===== src/rtl/bcd_step_driver_pkg.sv =====
// Shared definitions for the BCD step driver: FSM states, BCD digit limit,
// pulse limit used by the optional BCD_STEP_TIMEOUT_EN check, and BCD helpers.
package bcd_step_driver_pkg;

  typedef enum logic {
    ST_IDLE = 1'b0,
    ST_STEP = 1'b1
  } state_t;

  localparam logic [3:0] BCD_DIGIT_MAX = 4'd9;
  localparam logic [7:0] PULSE_LIMIT   = 8'd99;

  function automatic logic is_bcd8(input logic [7:0] v);
    return (v[7:4] <= BCD_DIGIT_MAX) && (v[3:0] <= BCD_DIGIT_MAX);
  endfunction

  // Packed BCD orders the same as plain unsigned binary, so a byte compare suffices.
  function automatic logic in_range8(input logic [7:0] v, input logic [7:0] lo,
                                     input logic [7:0] hi);
    return (v >= lo) && (v <= hi);
  endfunction

endpackage


===== src/rtl/bcd_pace_timer.sv =====
// Loadable down-counter that spaces step pulses; zero flags "compare allowed".
module bcd_pace_timer #(
  parameter int STEP_DIV = 4
) (
  input  logic clock_clk_in,
  input  logic reset_rst_n_in,
  input  logic load,
  input  logic clr,
  output logic zero
);

  localparam int          W      = $clog2(STEP_DIV);
  localparam logic [W-1:0] RELOAD = W'(STEP_DIV - 1);

  logic [W-1:0] pace;

  always_ff @(posedge clock_clk_in or negedge reset_rst_n_in) begin
    if (!reset_rst_n_in) begin
      pace <= '0;
    end else if (clr) begin
      pace <= '0;
    end else if (load) begin
      pace <= RELOAD;
    end else if (pace != '0) begin
      pace <= pace - W'(1);
    end
  end

  assign zero = (pace == '0);

endmodule


===== src/rtl/bcd_step_driver.sv =====
// Drives paced up/down pulses into a BCD counter until it matches an accepted setpoint.
// Optional BCD_STEP_TIMEOUT_EN: give up with err_o instead of issuing a 100th pulse.
module bcd_step_driver
  import bcd_step_driver_pkg::*;
#(
  parameter int         STEP_DIV = 4,
  parameter logic [7:0] MIN_BCD  = 8'h00,
  parameter logic [7:0] MAX_BCD  = 8'h99
) (
  input  logic       clock_clk_in,
  input  logic       reset_rst_n_in,
  input  logic       target_valid_in,
  input  logic [7:0] target_bcd_in,
  output logic       target_ready_o,
  input  logic [7:0] count_bcd_in,
  input  logic       abort_in,
  output logic       up_o,
  output logic       down_o,
  output logic       busy_o,
  output logic       done_o,
  output logic       err_o
);

  state_t     state;
  logic [7:0] target;
  logic       accept;
  logic       tgt_ok;
  logic       pace_zero;
  logic       cmp_en;
  logic       cnt_ok;
  logic       need_up;
  logic       need_dn;
  logic       limit_hit;
  logic       issue;

  assign accept  = target_valid_in & target_ready_o;
  assign tgt_ok  = is_bcd8(target_bcd_in) && in_range8(target_bcd_in, MIN_BCD, MAX_BCD);
  assign cmp_en  = (state == ST_STEP) && pace_zero && !abort_in;
  assign cnt_ok  = is_bcd8(count_bcd_in);
  assign need_up = count_bcd_in < target;
  assign need_dn = count_bcd_in > target;
  assign issue   = cmp_en && cnt_ok && (need_up || need_dn) && !limit_hit;

  // Clearing on accept guarantees a fresh run compares on its first STEP cycle,
  // even if an abort left the timer mid-count.
  bcd_pace_timer #(
    .STEP_DIV (STEP_DIV)
  ) u_pace (
    .clock_clk_in   (clock_clk_in),
    .reset_rst_n_in (reset_rst_n_in),
    .load           (issue),
    .clr            (accept),
    .zero           (pace_zero)
  );

`ifdef BCD_STEP_TIMEOUT_EN
  logic [7:0] pulse_cnt;

  always_ff @(posedge clock_clk_in or negedge reset_rst_n_in) begin
    if (!reset_rst_n_in) begin
      pulse_cnt <= '0;
    end else if (accept) begin
      pulse_cnt <= '0;
    end else if (issue) begin
      pulse_cnt <= pulse_cnt + 8'd1;
    end
  end

  assign limit_hit = (pulse_cnt == PULSE_LIMIT);
`else
  assign limit_hit = 1'b0;
`endif

  always_ff @(posedge clock_clk_in) begin
    if (accept && tgt_ok) begin
      target <= target_bcd_in;
    end
  end

  always_ff @(posedge clock_clk_in or negedge reset_rst_n_in) begin
    if (!reset_rst_n_in) begin
      state          <= ST_IDLE;
      target_ready_o <= 1'b1;
      busy_o         <= 1'b0;
      up_o           <= 1'b0;
      down_o         <= 1'b0;
      done_o         <= 1'b0;
      err_o          <= 1'b0;
    end else begin
      up_o   <= 1'b0;
      down_o <= 1'b0;
      done_o <= 1'b0;
      err_o  <= 1'b0;
      case (state)
        ST_IDLE: begin
          if (accept) begin
            if (tgt_ok) begin
              state          <= ST_STEP;
              target_ready_o <= 1'b0;
              busy_o         <= 1'b1;
            end else begin
              err_o <= 1'b1;
            end
          end
        end
        ST_STEP: begin
          if (abort_in) begin
            state          <= ST_IDLE;
            target_ready_o <= 1'b1;
            busy_o         <= 1'b0;
          end else if (cmp_en) begin
            if (!cnt_ok || limit_hit || (!need_up && !need_dn)) begin
              state          <= ST_IDLE;
              target_ready_o <= 1'b1;
              busy_o         <= 1'b0;
              err_o          <= !cnt_ok || (limit_hit && (need_up || need_dn));
              done_o         <= cnt_ok && !need_up && !need_dn;
            end else begin
              up_o   <= need_up;
              down_o <= need_dn;
            end
          end
        end
        default: begin
          state <= ST_IDLE;
        end
      endcase
    end
  end

endmodule


===== config.mk =====
export PLATFORM = ihp-sg13g2
export DESIGN_NAME = bcd_step_driver
export DESIGN_NICKNAME = d
export VERILOG_FILES = /design/src/rtl/bcd_step_driver_pkg.sv /design/src/rtl/bcd_pace_timer.sv /design/src/rtl/bcd_step_driver.sv
export SDC_FILE = /design/constraint.sdc
export NUM_CORES = 1
export LEC_CHECK = 0
export BUFFER_PORTS_ARGS = -buffer_cell sg13g2_buf_4
export CAP_MARGIN = 20
export CORE_UTILIZATION = 40
export CTS_CLUSTER_SIZE = 5
export DETAILED_ROUTE_END_ITERATION = 8
export SYNTH_ARGS = -nofsm -noshare
export SYNTH_HDL_FRONTEND = slang
export SYNTH_SLANG_ARGS = --single-unit

===== constraint.sdc =====
create_clock -name clock_clk_in -period 1.8 [get_ports clock_clk_in]
set_input_delay 0.09 -clock clock_clk_in [delete_from_list [all_inputs] [get_ports clock_clk_in]]
set_output_delay 0.09 -clock clock_clk_in [all_outputs]
set_load 0.02 [all_outputs]

# Word-level counts from Yosys, hierarchy flattened
# Index checks and enable logic that the tools add are counted.
# totals
output_inout_bits,6
inputBits,20
regBits,17
word_cells,83
# op_classes
n_lt_le_gt_ge,7
n_reduce_logical,21
add_sub_neg,1
n_mux,39
n_bitwise,2
n_eq_ne,4
# ops
op,n
$mux 1,32
$le 4x4->1 const B,4
$logic_and 1x1->1,11
$gt 8x8->1,1
$le 8x8->1 const B,1
$lt 8x8->1,1
$pmux 1 s2,4
$mux 2,3
$ne 3x2->1 const B,2
$logic_not 1->1,4
$ne 2x2->1 const B,2
$reduce_and 4->1,1
$reduce_bool 3->1,1
$logic_not 2->1,1
$logic_or 1x1->1,2
$reduce_bool 2->1,1
$sub 2x1->2 const B,1
$and 1x1->1,1
$not 1->1,1

# Depth between registers and ports, before layout
# Gate-level depths: netlist (run 1).
# logic_depth
depth_word,8
depth_mapped,6
mapped_depth_nobuf,5

# Cells and area by module
# From an unflattened synthesis (run 1), not the netlist that was laid out.
# unflattened
cells_unflattened,100
hier_area_um2,1707.4
# by_module_without_submodules
module,instances,area_per_inst_um2,cells_per_inst
bcd_step_driver,1,1556.8,92
bcd_pace_timer,1,150.6,8

# Worst setup path before layout (run 1)
# OpenSTA, ideal clock, no wires.
# synth_timing
kind,register -> register
start,register target[3]
end,register busy_o
path_slack_ps,876
required_ps,1679
stages_incl_launch_ff,6
arrival_ps,804
setup_ps,121
cell_sequence,dfrbpq_1 nor2b_1 nor4_2 nand4_1 a21oi_2 nor2_1
# synth_via
elab_chain_len,6
word_cells_on_any_way,8
# synth_lines
item,line_no,source
start: declaration,bcd_step_driver.sv:25,logic [7:0] target;
start signal: assignment,bcd_step_driver.sv:76,target <= target_bcd_in;
$lt 8x8->1 or $gt 8x8->1 (tied branches),"bcd_step_driver.sv:40, bcd_step_driver.sv:41",
$logic_not 1->1,bcd_step_driver.sv:112,if (!cnt_ok || limit_hit || (!need_up && !need_dn)) begin
$logic_and 1x1->1 (*),bcd_step_driver.sv:112,
$logic_or 1x1->1 (*),bcd_step_driver.sv:112,
$ne 3x2->1 (no line) (*),-,
$reduce_and 4->1 (no line) (*),-,
end signal: assignment,bcd_step_driver.sv:100,busy_o <= 1'b1;
end signal: assignment,bcd_step_driver.sv:110,busy_o <= 1'b0;
end signal: assignment,bcd_step_driver.sv:115,busy_o <= 1'b0;
end: declaration,bcd_step_driver.sv:19,"output logic busy_o,"
# Mark *: on every way between the ends. The rest lies on a longest branch, timed or not.
# A chain may end at the register's enable or synchronous reset.

# Worst setup path after layout (run 1)
# layout_timing
start,register target_ready_o
end,register target[6]
# layout_via
elab_chain_len,2
# layout_lines
item,line_no,source
start: declaration,bcd_step_driver.sv:14,"output logic target_ready_o,"
start signal: assignment,bcd_step_driver.sv:83,target_ready_o <= 1'b1;
start signal: assignment,bcd_step_driver.sv:99,target_ready_o <= 1'b0;
start signal: assignment,bcd_step_driver.sv:109,target_ready_o <= 1'b1;
$and 1x1->1,bcd_step_driver.sv:36,assign accept = target_valid_in & target_ready_o;
$logic_and 1x1->1,bcd_step_driver.sv:75,if (accept && tgt_ok) begin
# Every way passes these cells.

==> impl_metrics.csv, run 1 <==
group,metric,value,unit
global_routing,grt_overflow,0,
floorplanning,core,3860,sq um
synthesis,seq_area_frac_synth,50.6,%
timing,skew,0.0116,ns
synthesis,netlist_instances,94,
synthesis,syn_area,1650,sq um
timing,slew_headroom,86.9,%
worst_setup_path,endpoint,"target[6]",
synthesis,synth.distinct_cells,25,
synthesis,synth_compound_area_share,11.6,%
timing,slew_violations,0,
placement,place_area,2070,sq um
floorplanning,rows,16,
timing,whs,0.0695,ns
final_layout,multi_input_area,771,sq um
worst_setup_path,rr_startpoint,"target_ready_o",
cts,tritoncts,"done",
timing,fin_crit,1.10,ns
floorplanning,dieArea,9840,sq um
global_routing,antenna_found_initial,0,
final_layout,stdcell_area,2130,sq um
routing,dr.pass1.iters,4,
floorplanning,start_util,42.7,%
cts,post_cts_resized,0,
final_layout,final_util,55.1,%
cts,h-tree-depth,2,
routing,drc,0,
worst_setup_path,cp.required,1.88,ns
placement,hpwl,2510,um
final_layout,layout.nets,154,
placement,post-place-ws,0.659,ns
final_layout,seqCellArea,833,sq um
worst_setup_path,arrival,1.18,ns
worst_setup_path,cp_max_fo,6,
routing,dr_total_vias,770,
global_routing,grt_pass1_vias,799,
worst_setup_path,worst-setup-path-type,"reg2reg",
placement,dp.cells,127,
worst_setup_path,cp_slowest_cell,"nand3_1",
outcome,status,"finished clean",
synthesis,synth_comb_area_leader,"simple AND/OR/NAND/NOR gates",
timing,hold_viol_final,0,
placement,io_buffers,25,
worst_setup_path,path_delay_family,"simple AND/OR/NAND/NOR gates",
worst_setup_path,cp-end-kind,"flip-flop",
routing,wirelength,3070,um
cts,clockBufferDepth,2,
timing,setup_viol,0,
cts,root_buffer,"buf_2",
timing,layout_setup_ws,0.700,ns
worst_setup_path,r2r_end,"target[6]",
cts,cts-buffers-inserted,5,
final_layout,fill_cells,232,
worst_setup_path,critPathLaunchType,"flip-flop",
min_path,min_from,"target_valid_in",
worst_setup_path,reg2regPathDepth,4,
worst_setup_path,cpPeakStageDelay,0.33,ns
power_and_ir_drop,leakage,118,nW
timing,worstMarginPinSlew,0.328,ns
synthesis,synth_seq_cells,17,
floorplanning,die_x,99.2,um
global_routing,grt_pass1_wl,5090,um
cts,cts_hold_buf,0,
synthesis,synthMuxAreaShare,9.91,%
routing,wire_per_inst,22.7,um
synthesis,avgSynthCellArea,17.5,sq um
cts,cts_setup_buffers,0,
synthesis,synth_xor_area_share,0.881,%
routing,final_antenna_net_count,0,
worst_setup_path,cp.depth,4,
worst_setup_path,crit_chain,"nor2b_1 > nand3_1 > buf_1 > mux2_1",
floorplanning,ios,26,
worst_setup_path,crit_start,"target_ready_o",
global_routing,grt_max_degree,7,
routing,drt_iter0_drc,54,
cts,clkTransAtPathRegs,0.06,ns
timing,rsz0062_at_grt,"no",
timing,fmax,909,MHz
synthesis,synth-simple-area-share,24.4,%
synthesis,ys_warn_count,1,
worst_setup_path,r2r_slack,0.70,ns
routing,via_per_inst,5.70,
final_layout,area_growth,29.2,%
final_layout,fin_cells,135,
timing,fin_crit_sh,61.1,%
power_and_ir_drop,p_per_area,578,nW/um^2
final_layout,drive_gt1_share,25.2,%
cts,numClockSinks,17,
floorplanning,die_h,99.2,um
job,max-cap-violations,0,
timing,drv_fanout,0,
final_layout,diodes,0,
worst_setup_path,crit_buf_inv,1,
power_and_ir_drop,ir_drop,0.0101,V
timing,fin_tns_setup,0,ns
cts,insertion_delay,0.19,ns
min_path,hold_class,"in2reg",
power_and_ir_drop,p_total,1.23,mW
floorplanning,tap_cells,0,
global_routing,grtUsageTotal,4.95,%
placement,gp_congestion,0.500,
==> worst register-to-register path: cells and delay by family, from the launching register on <==
kind / cells / stage delay (ns)
simple gates: 2 / 0.46
buf+inv: 1 / 0.20
flops: 1 / 0.19
mux: 1 / 0.15
==> kinds of logic (layout without fill, tap and decap cells) <==
group                  Yosys count  count (layout)
AO/OA/AOI/OAI                   18              18
XOR/XNOR                         1               1
multiplexers                     9               9
other                            1               8
buffers and inverters            6              40
flip-flops                      17              17
AND/OR/NAND/NOR                 42              42
==> cell usage in the layout (no fill, tap or decap), types with 2 or more instances in the layout <==
master,n
buf_4,25
dfrbpq_1,17
nor2b_1,10
a21oi_1,9
mux2_1,9
inv_1,8
tiehi,8
nor2_1,7
nand2b_1,6
buf_2,5
o21ai_1,4
a221oi_1,4
nand2_1,3
or2_1,2
and4_1,2
and2_1,2
nand3b_1,2
nor3_1,2
buf_1,2
==> layout make-up <==
cell class	count	area share (%)
clock buffers	5	2.13
clock inverters	3	0.767
inverters	5	1.28
multi-input cells	70	36.2
flip-flops and latches	17	39.1
tie cells	8	2.73
repair buffers	27	17.7
==> synth_stat cells <==
library cell / instances / area share [%]
a21oi_1: 9 / 5.0
a21oi_2: 1 / 0.88
a221oi_1: 4 / 3.5
and2_1: 2 / 1.1
and4_1: 2 / 1.8
buf_2: 1 / 0.55
dfrbpq_1: 17 / 51
inv_1: 5 / 1.7
mux2_1: 9 / 9.9
nand2_1: 3 / 1.3
nand2_2: 1 / 0.66
nand2b_1: 6 / 3.3
nand3_1: 1 / 0.55
nand3b_1: 2 / 1.5
nand4_1: 1 / 0.66
nor2_1: 7 / 3.1
nor2b_1: 10 / 5.5
nor2b_2: 1 / 0.77
nor3_1: 2 / 1.1
nor4_1: 1 / 0.66
nor4_2: 1 / 1.3
o21ai_1: 4 / 2.2
or2_1: 2 / 1.1
tiehi: 1 / 0.44
xnor2_1: 1 / 0.88
==> power breakdown <==
| group | internal, mW | total [mW] | switching, mW |
|---|---|---|---|
| Clock | 0.0602 | 0.149 | 0.0882 |
| Sequential | 0.682 | 0.743 | 0.0614 |
| Combinational | 0.196 | 0.340 | 0.143 |
| Total | 0.938 | 1.23 | 0.293 |
==> sequential cells by signal (all words and copies together) (netlist names) <==
name	cells
state	1
target_ready_o	1
err_o	1
down_o	1
done_o	1
target	8
busy_o	1
up_o	1
u_pace.pace	2
==> worst min path at each step <==
stage	endpoint	slack, ns	cells after the start
3_3_place_gp	u_pace.pace[0]	0.26	2
5_1_grt	u_pace.pace[0]	0.05	2
4_1_cts	u_pace.pace[0]	0.06	2
3_5_place_dp	u_pace.pace[0]	0.26	2
6_report	u_pace.pace[0]	0.07	2
2_1_floorplan	u_pace.pace[0]	0.18	1
==> metal layers <==
layer   wire (um)  track usage (%)  part of all wire, %
Metal5          0                0                    0
Metal3       1280             7.44                   42
Metal4         23                0                 0.75
Metal2       1760             13.1                   57
No activity file was read; power rests on OpenSTA's default activity.
==> run 2: changes to the inputs <==
--- a/config.mk
+++ b/config.mk
@@ -5,11 +5,13 @@
 export SDC_FILE = /design/constraint.sdc
 export NUM_CORES = 1
 export LEC_CHECK = 0
+export ABC_AREA = 1
 export BUFFER_PORTS_ARGS = -buffer_cell sg13g2_buf_4
 export CAP_MARGIN = 20
 export CORE_UTILIZATION = 40
 export CTS_CLUSTER_SIZE = 5
 export DETAILED_ROUTE_END_ITERATION = 8
+export PLACE_DENSITY = 0.65
 export SYNTH_ARGS = -nofsm -noshare
 export SYNTH_HDL_FRONTEND = slang
 export SYNTH_SLANG_ARGS = --single-unit
==> constraint.sdc (replaced) <==
create_clock -name clock_clk_in -period 0.9 [get_ports clock_clk_in]
set_input_delay 0.045 -clock clock_clk_in [delete_from_list [all_inputs] [get_ports clock_clk_in]]
set_output_delay 0.045 -clock clock_clk_in [all_outputs]
set_load 0.02 [all_outputs]
==> run 2 against run 1 <==
Compared with the run above:
- the run now ends with negative setup slack unresolved
- worst setup slack worse by 0.71 ns
- final area up 15%
- first-iteration DRC count shrank 15%
- register-to-register slack got worse by 0.71 ns
- die area increased by 3.8%
- synthesized area rose by 5.8%
- non-clock buffer count increased by 22
- sequential power rose by 97%
- final cell count increased by 37%
- utilization is 3.0 points higher
- global-route usage down 0.13 points
- largest cell class unchanged
- largest power group unchanged
- highest routed layer unchanged
==> impl_metrics.csv, run 2 <==
group,metric,value,unit
outcome,status,"finished with violations",
outcome,violations,"negative setup slack",
worst_setup_path,cpPeakStageDelay,0.21,ns
timing,layout_setup_ws,-0.0105,ns
cts,root_buffer,"buf_2",
global_routing,grtUsageTotal,4.82,%
worst_setup_path,crit_chain,"inv_4 > nor2_2 > nor2_2 > nand2_2 > nor2_2 > nand2_2 > buf_2 > nand2b_2 > buf_2 > a21oi_2",
timing,rsz0062_at_grt,"yes",
synthesis,netlist_instances,122,
synthesis,ys_warn_count,1,
worst_setup_path,cp-end-kind,"flip-flop",
synthesis,synth.distinct_cells,24,
worst_setup_path,cp_slowest_cell,"dfrbpq_2",
final_layout,drive_gt1_share,41.6,%
power_and_ir_drop,p_sw,0.690,mW
synthesis,avgSynthCellArea,14.3,sq um
cts,tritoncts,"done",
routing,wire_per_inst,17.9,um
synthesis,ys_top_cells_by_count,"19 x nand2_1, 18 x nor2_1, 17 x dfrbpq_1, 13 x inv_1, 10 x nor2_2",
power_and_ir_drop,swShare,26.7,%
min_path,hold_class,"in2reg",
placement,hpwl,2610,um
floorplanning,dieArea,10200,sq um
synthesis,seq_area_frac_synth,47.8,%
cts,numClockSinks,17,
floorplanning,die_h,101,um
synthesis,synth_area_leaders,"dfrbpq_1 48%, nand2_1 7.9%, nor2_1 7.5%, nor2_2 6.2%, nand2_2 5.0%",
timing,slew_headroom,92.4,%
final_layout,area_growth,40.8,%
power_and_ir_drop,ir_drop,0.0295,V
routing,final_antenna_net_count,0,
routing,wl_metal2,1960,um
timing,hold_viol_final,0,
placement,io_buffers,25,
timing,fin_crit,0.910,ns
timing,worstMarginPinSlew,0.192,ns
final_layout,fin_cells,185,
cts,h-tree-depth,2,
synthesis,synth_most_common_cell,"nand2_1",
final_layout,top_register,"target",
placement,gp_congestion,0.488,
routing,route.metal4.wl,55,um
final_layout,layout.nets,204,
final_layout,largestRegisters,"target x8, u_pace.pace x2",
routing,dr.pass1.iters,4,
routing,wirelength,3310,um
floorplanning,start_util,41.3,%
routing,drt_iter0_drc,46,
timing,skew,0.00488,ns
power_and_ir_drop,leakage,125,nW
timing,fin_crit_sh,101,%
timing,drv_fanout,0,
final_layout,stdcell_area,2450,sq um
global_routing,grt_overflow,0,
global_routing,antenna_found_initial,0,
worst_setup_path,arrival,0.98,ns
routing,metal3_wirelength,1290,um
power_and_ir_drop,pwr-share-seq,56.4,%
synthesis,synth_seq_cells,17,
routing,drc,0,
final_layout,layout_commonest_cell,"buf_4",
floorplanning,core,4230,sq um
power_and_ir_drop,p_per_area,1050,nW/um^2
worst_setup_path,cp_max_fo,3,
power_and_ir_drop,internal-power,1.89,mW
synthesis,syn_area,1740,sq um
power_and_ir_drop,clkPwrFrac,11.4,%
placement,place_area,2230,sq um
global_routing,grt_pass1_vias,889,
final_layout,diodes,0,
final_layout,fill_cells,248,
routing,dr_total_vias,867,
power_and_ir_drop,p_comb_share,32.2,%
worst_setup_path,critPathLaunchType,"flip-flop",
floorplanning,die_x,101,um
routing,via_per_inst,4.69,
synthesis,synth_top_area_share,47.8,%
global_routing,grt_max_degree,8,
cts,clockBufferDepth,2,
final_layout,final_cell_mix,"26 x buf_4, 19 x buf_1, 16 x nand2_1, 15 x inv_1, 15 x nor2_2",
cts,cts-buffers-inserted,5,
global_routing,grt_pass1_wl,5400,um
worst_setup_path,worst-setup-path-type,"reg2reg",
placement,dp.cells,164,
timing,setup_viol,4,
floorplanning,rows,17,
synthesis,synthFlopType,"dfrbpq_1",
floorplanning,ios,26,
floorplanning,tap_cells,0,
synthesis,synth.largest_area_cell,"dfrbpq_1",
timing,whs,0.0215,ns
cts,insertion_delay,0.19,ns
final_layout,largest_reg_flops,8,
cts,clkTransAtPathRegs,0.06,ns
timing,slew_violations,0,
job,max-cap-violations,0,
worst_setup_path,cp.required,0.97,ns
timing,fmax,1100,MHz
worst_setup_path,critPathMostFrequentCell,"nor2_2",
run 2: changes by cell type after synthesis, sizes merged, moves of 2 or more:
| cell | delta |
|---|---|
| nor2b | -8 |
| mux2 | -8 |
| nor4 | -2 |
| nand2 | +23 |
| o21ai | +5 |
| a221oi | -3 |
| nor2 | +21 |
| nand2b | -3 |
| or2 | -2 |
| and4 | -2 |
| a21oi | -5 |
| inv | +13 |
run 2: power groups by stage:
stage / registers [mW] / logic (mW) / clock network [mW]
after floorplan: 1.45 / 0.459 / 0
after global placement: 1.44 / 0.708 / 0
after detailed placement: 1.45 / 0.718 / 0
after CTS: 1.45 / 0.766 / 0.307
after global routing: 1.47 / 0.936 / 0.344
final: 1.46 / 0.833 / 0.294
run 2: per-stage QoR:
step	setup WS, ns	setup TNS [ns]	power, mW	utilization (%)
after floorplan	0.0426	0	1.91	-
after global placement	-0.00225	-0.00225	2.15	52.8
after detailed placement	-0.0774	-0.105	2.17	52.8
after CTS	-0.00706	-0.0173	2.53	55.8
after global routing	-0.0725	-0.383	2.75	58.1
final	-0.0105	-0.0314	2.58	58.1
run 2: cell type report:
type                            count  area, sq um  share of cell area (%)
Tie cell                            8         58.1                    2.37
Clock inverter                      3         16.3                   0.665
Multi-Input combinational cell     85          816                    33.3
Clock buffer                        5         45.4                    1.85
Timing Repair Buffer               49          559                    22.8
Sequential cell                    17          844                    34.4
Inverter                           18          116                    4.73
run 2: final timing paths:
path	startpoint	endpoint	slack, ns	cells past startpoint
min in group asynchronous	reset_rst_n_in	busy_o	0.40	2
hold / removal	target_bcd_in[4]	target[4]	0.02	3
hold reg to reg	busy_o	busy_o	0.29	2
setup reg to reg	target[7]	down_o	-0.01	10
setup / recovery	target[7]	down_o	-0.01	10
max in group asynchronous	reset_rst_n_in	up_o	0.24	3
run 2: cell families (layout without fill, tap and decap cells):
family | count (synthesis) | count (layout) | synth area share (%)
AOI/OAI and AO/OA | 16 | 16 | 8.74
other | 1 | 8 | 0.416
and+or+nand+nor | 66 | 66 | 33.0
muxes | 1 | 1 | 1.04
xor gates and xnor gates | 2 | 2 | 1.66
DFF | 17 | 17 | 47.8
buffers and inverters | 19 | 75 | 7.39
run 2: timing repair:
item                                    CTS  global route
pin swaps                                 3             7
endpoints found under the setup margin    4            12
hold buffers                              0             1
endpoints found under the hold margin     0             1
setup buffers                             5             8
resized for setup                        12             9
run 2: worst max-delay path: cells and delay by family (launching register included):
family / cells / cell delay, ns
compound gates: 1 / 0.03
buf+inv: 3 / 0.21
flops: 1 / 0.21
simple gates: 6 / 0.34
run 2: routing by layer:
layer	track usage [%]	vias to the layer above	part of all wire, %
Metal5	0	-	0
Metal4	0	0	1.7
Metal3	6.98	13	39
Metal2	13.2	347	59
Metal1	-	507	-
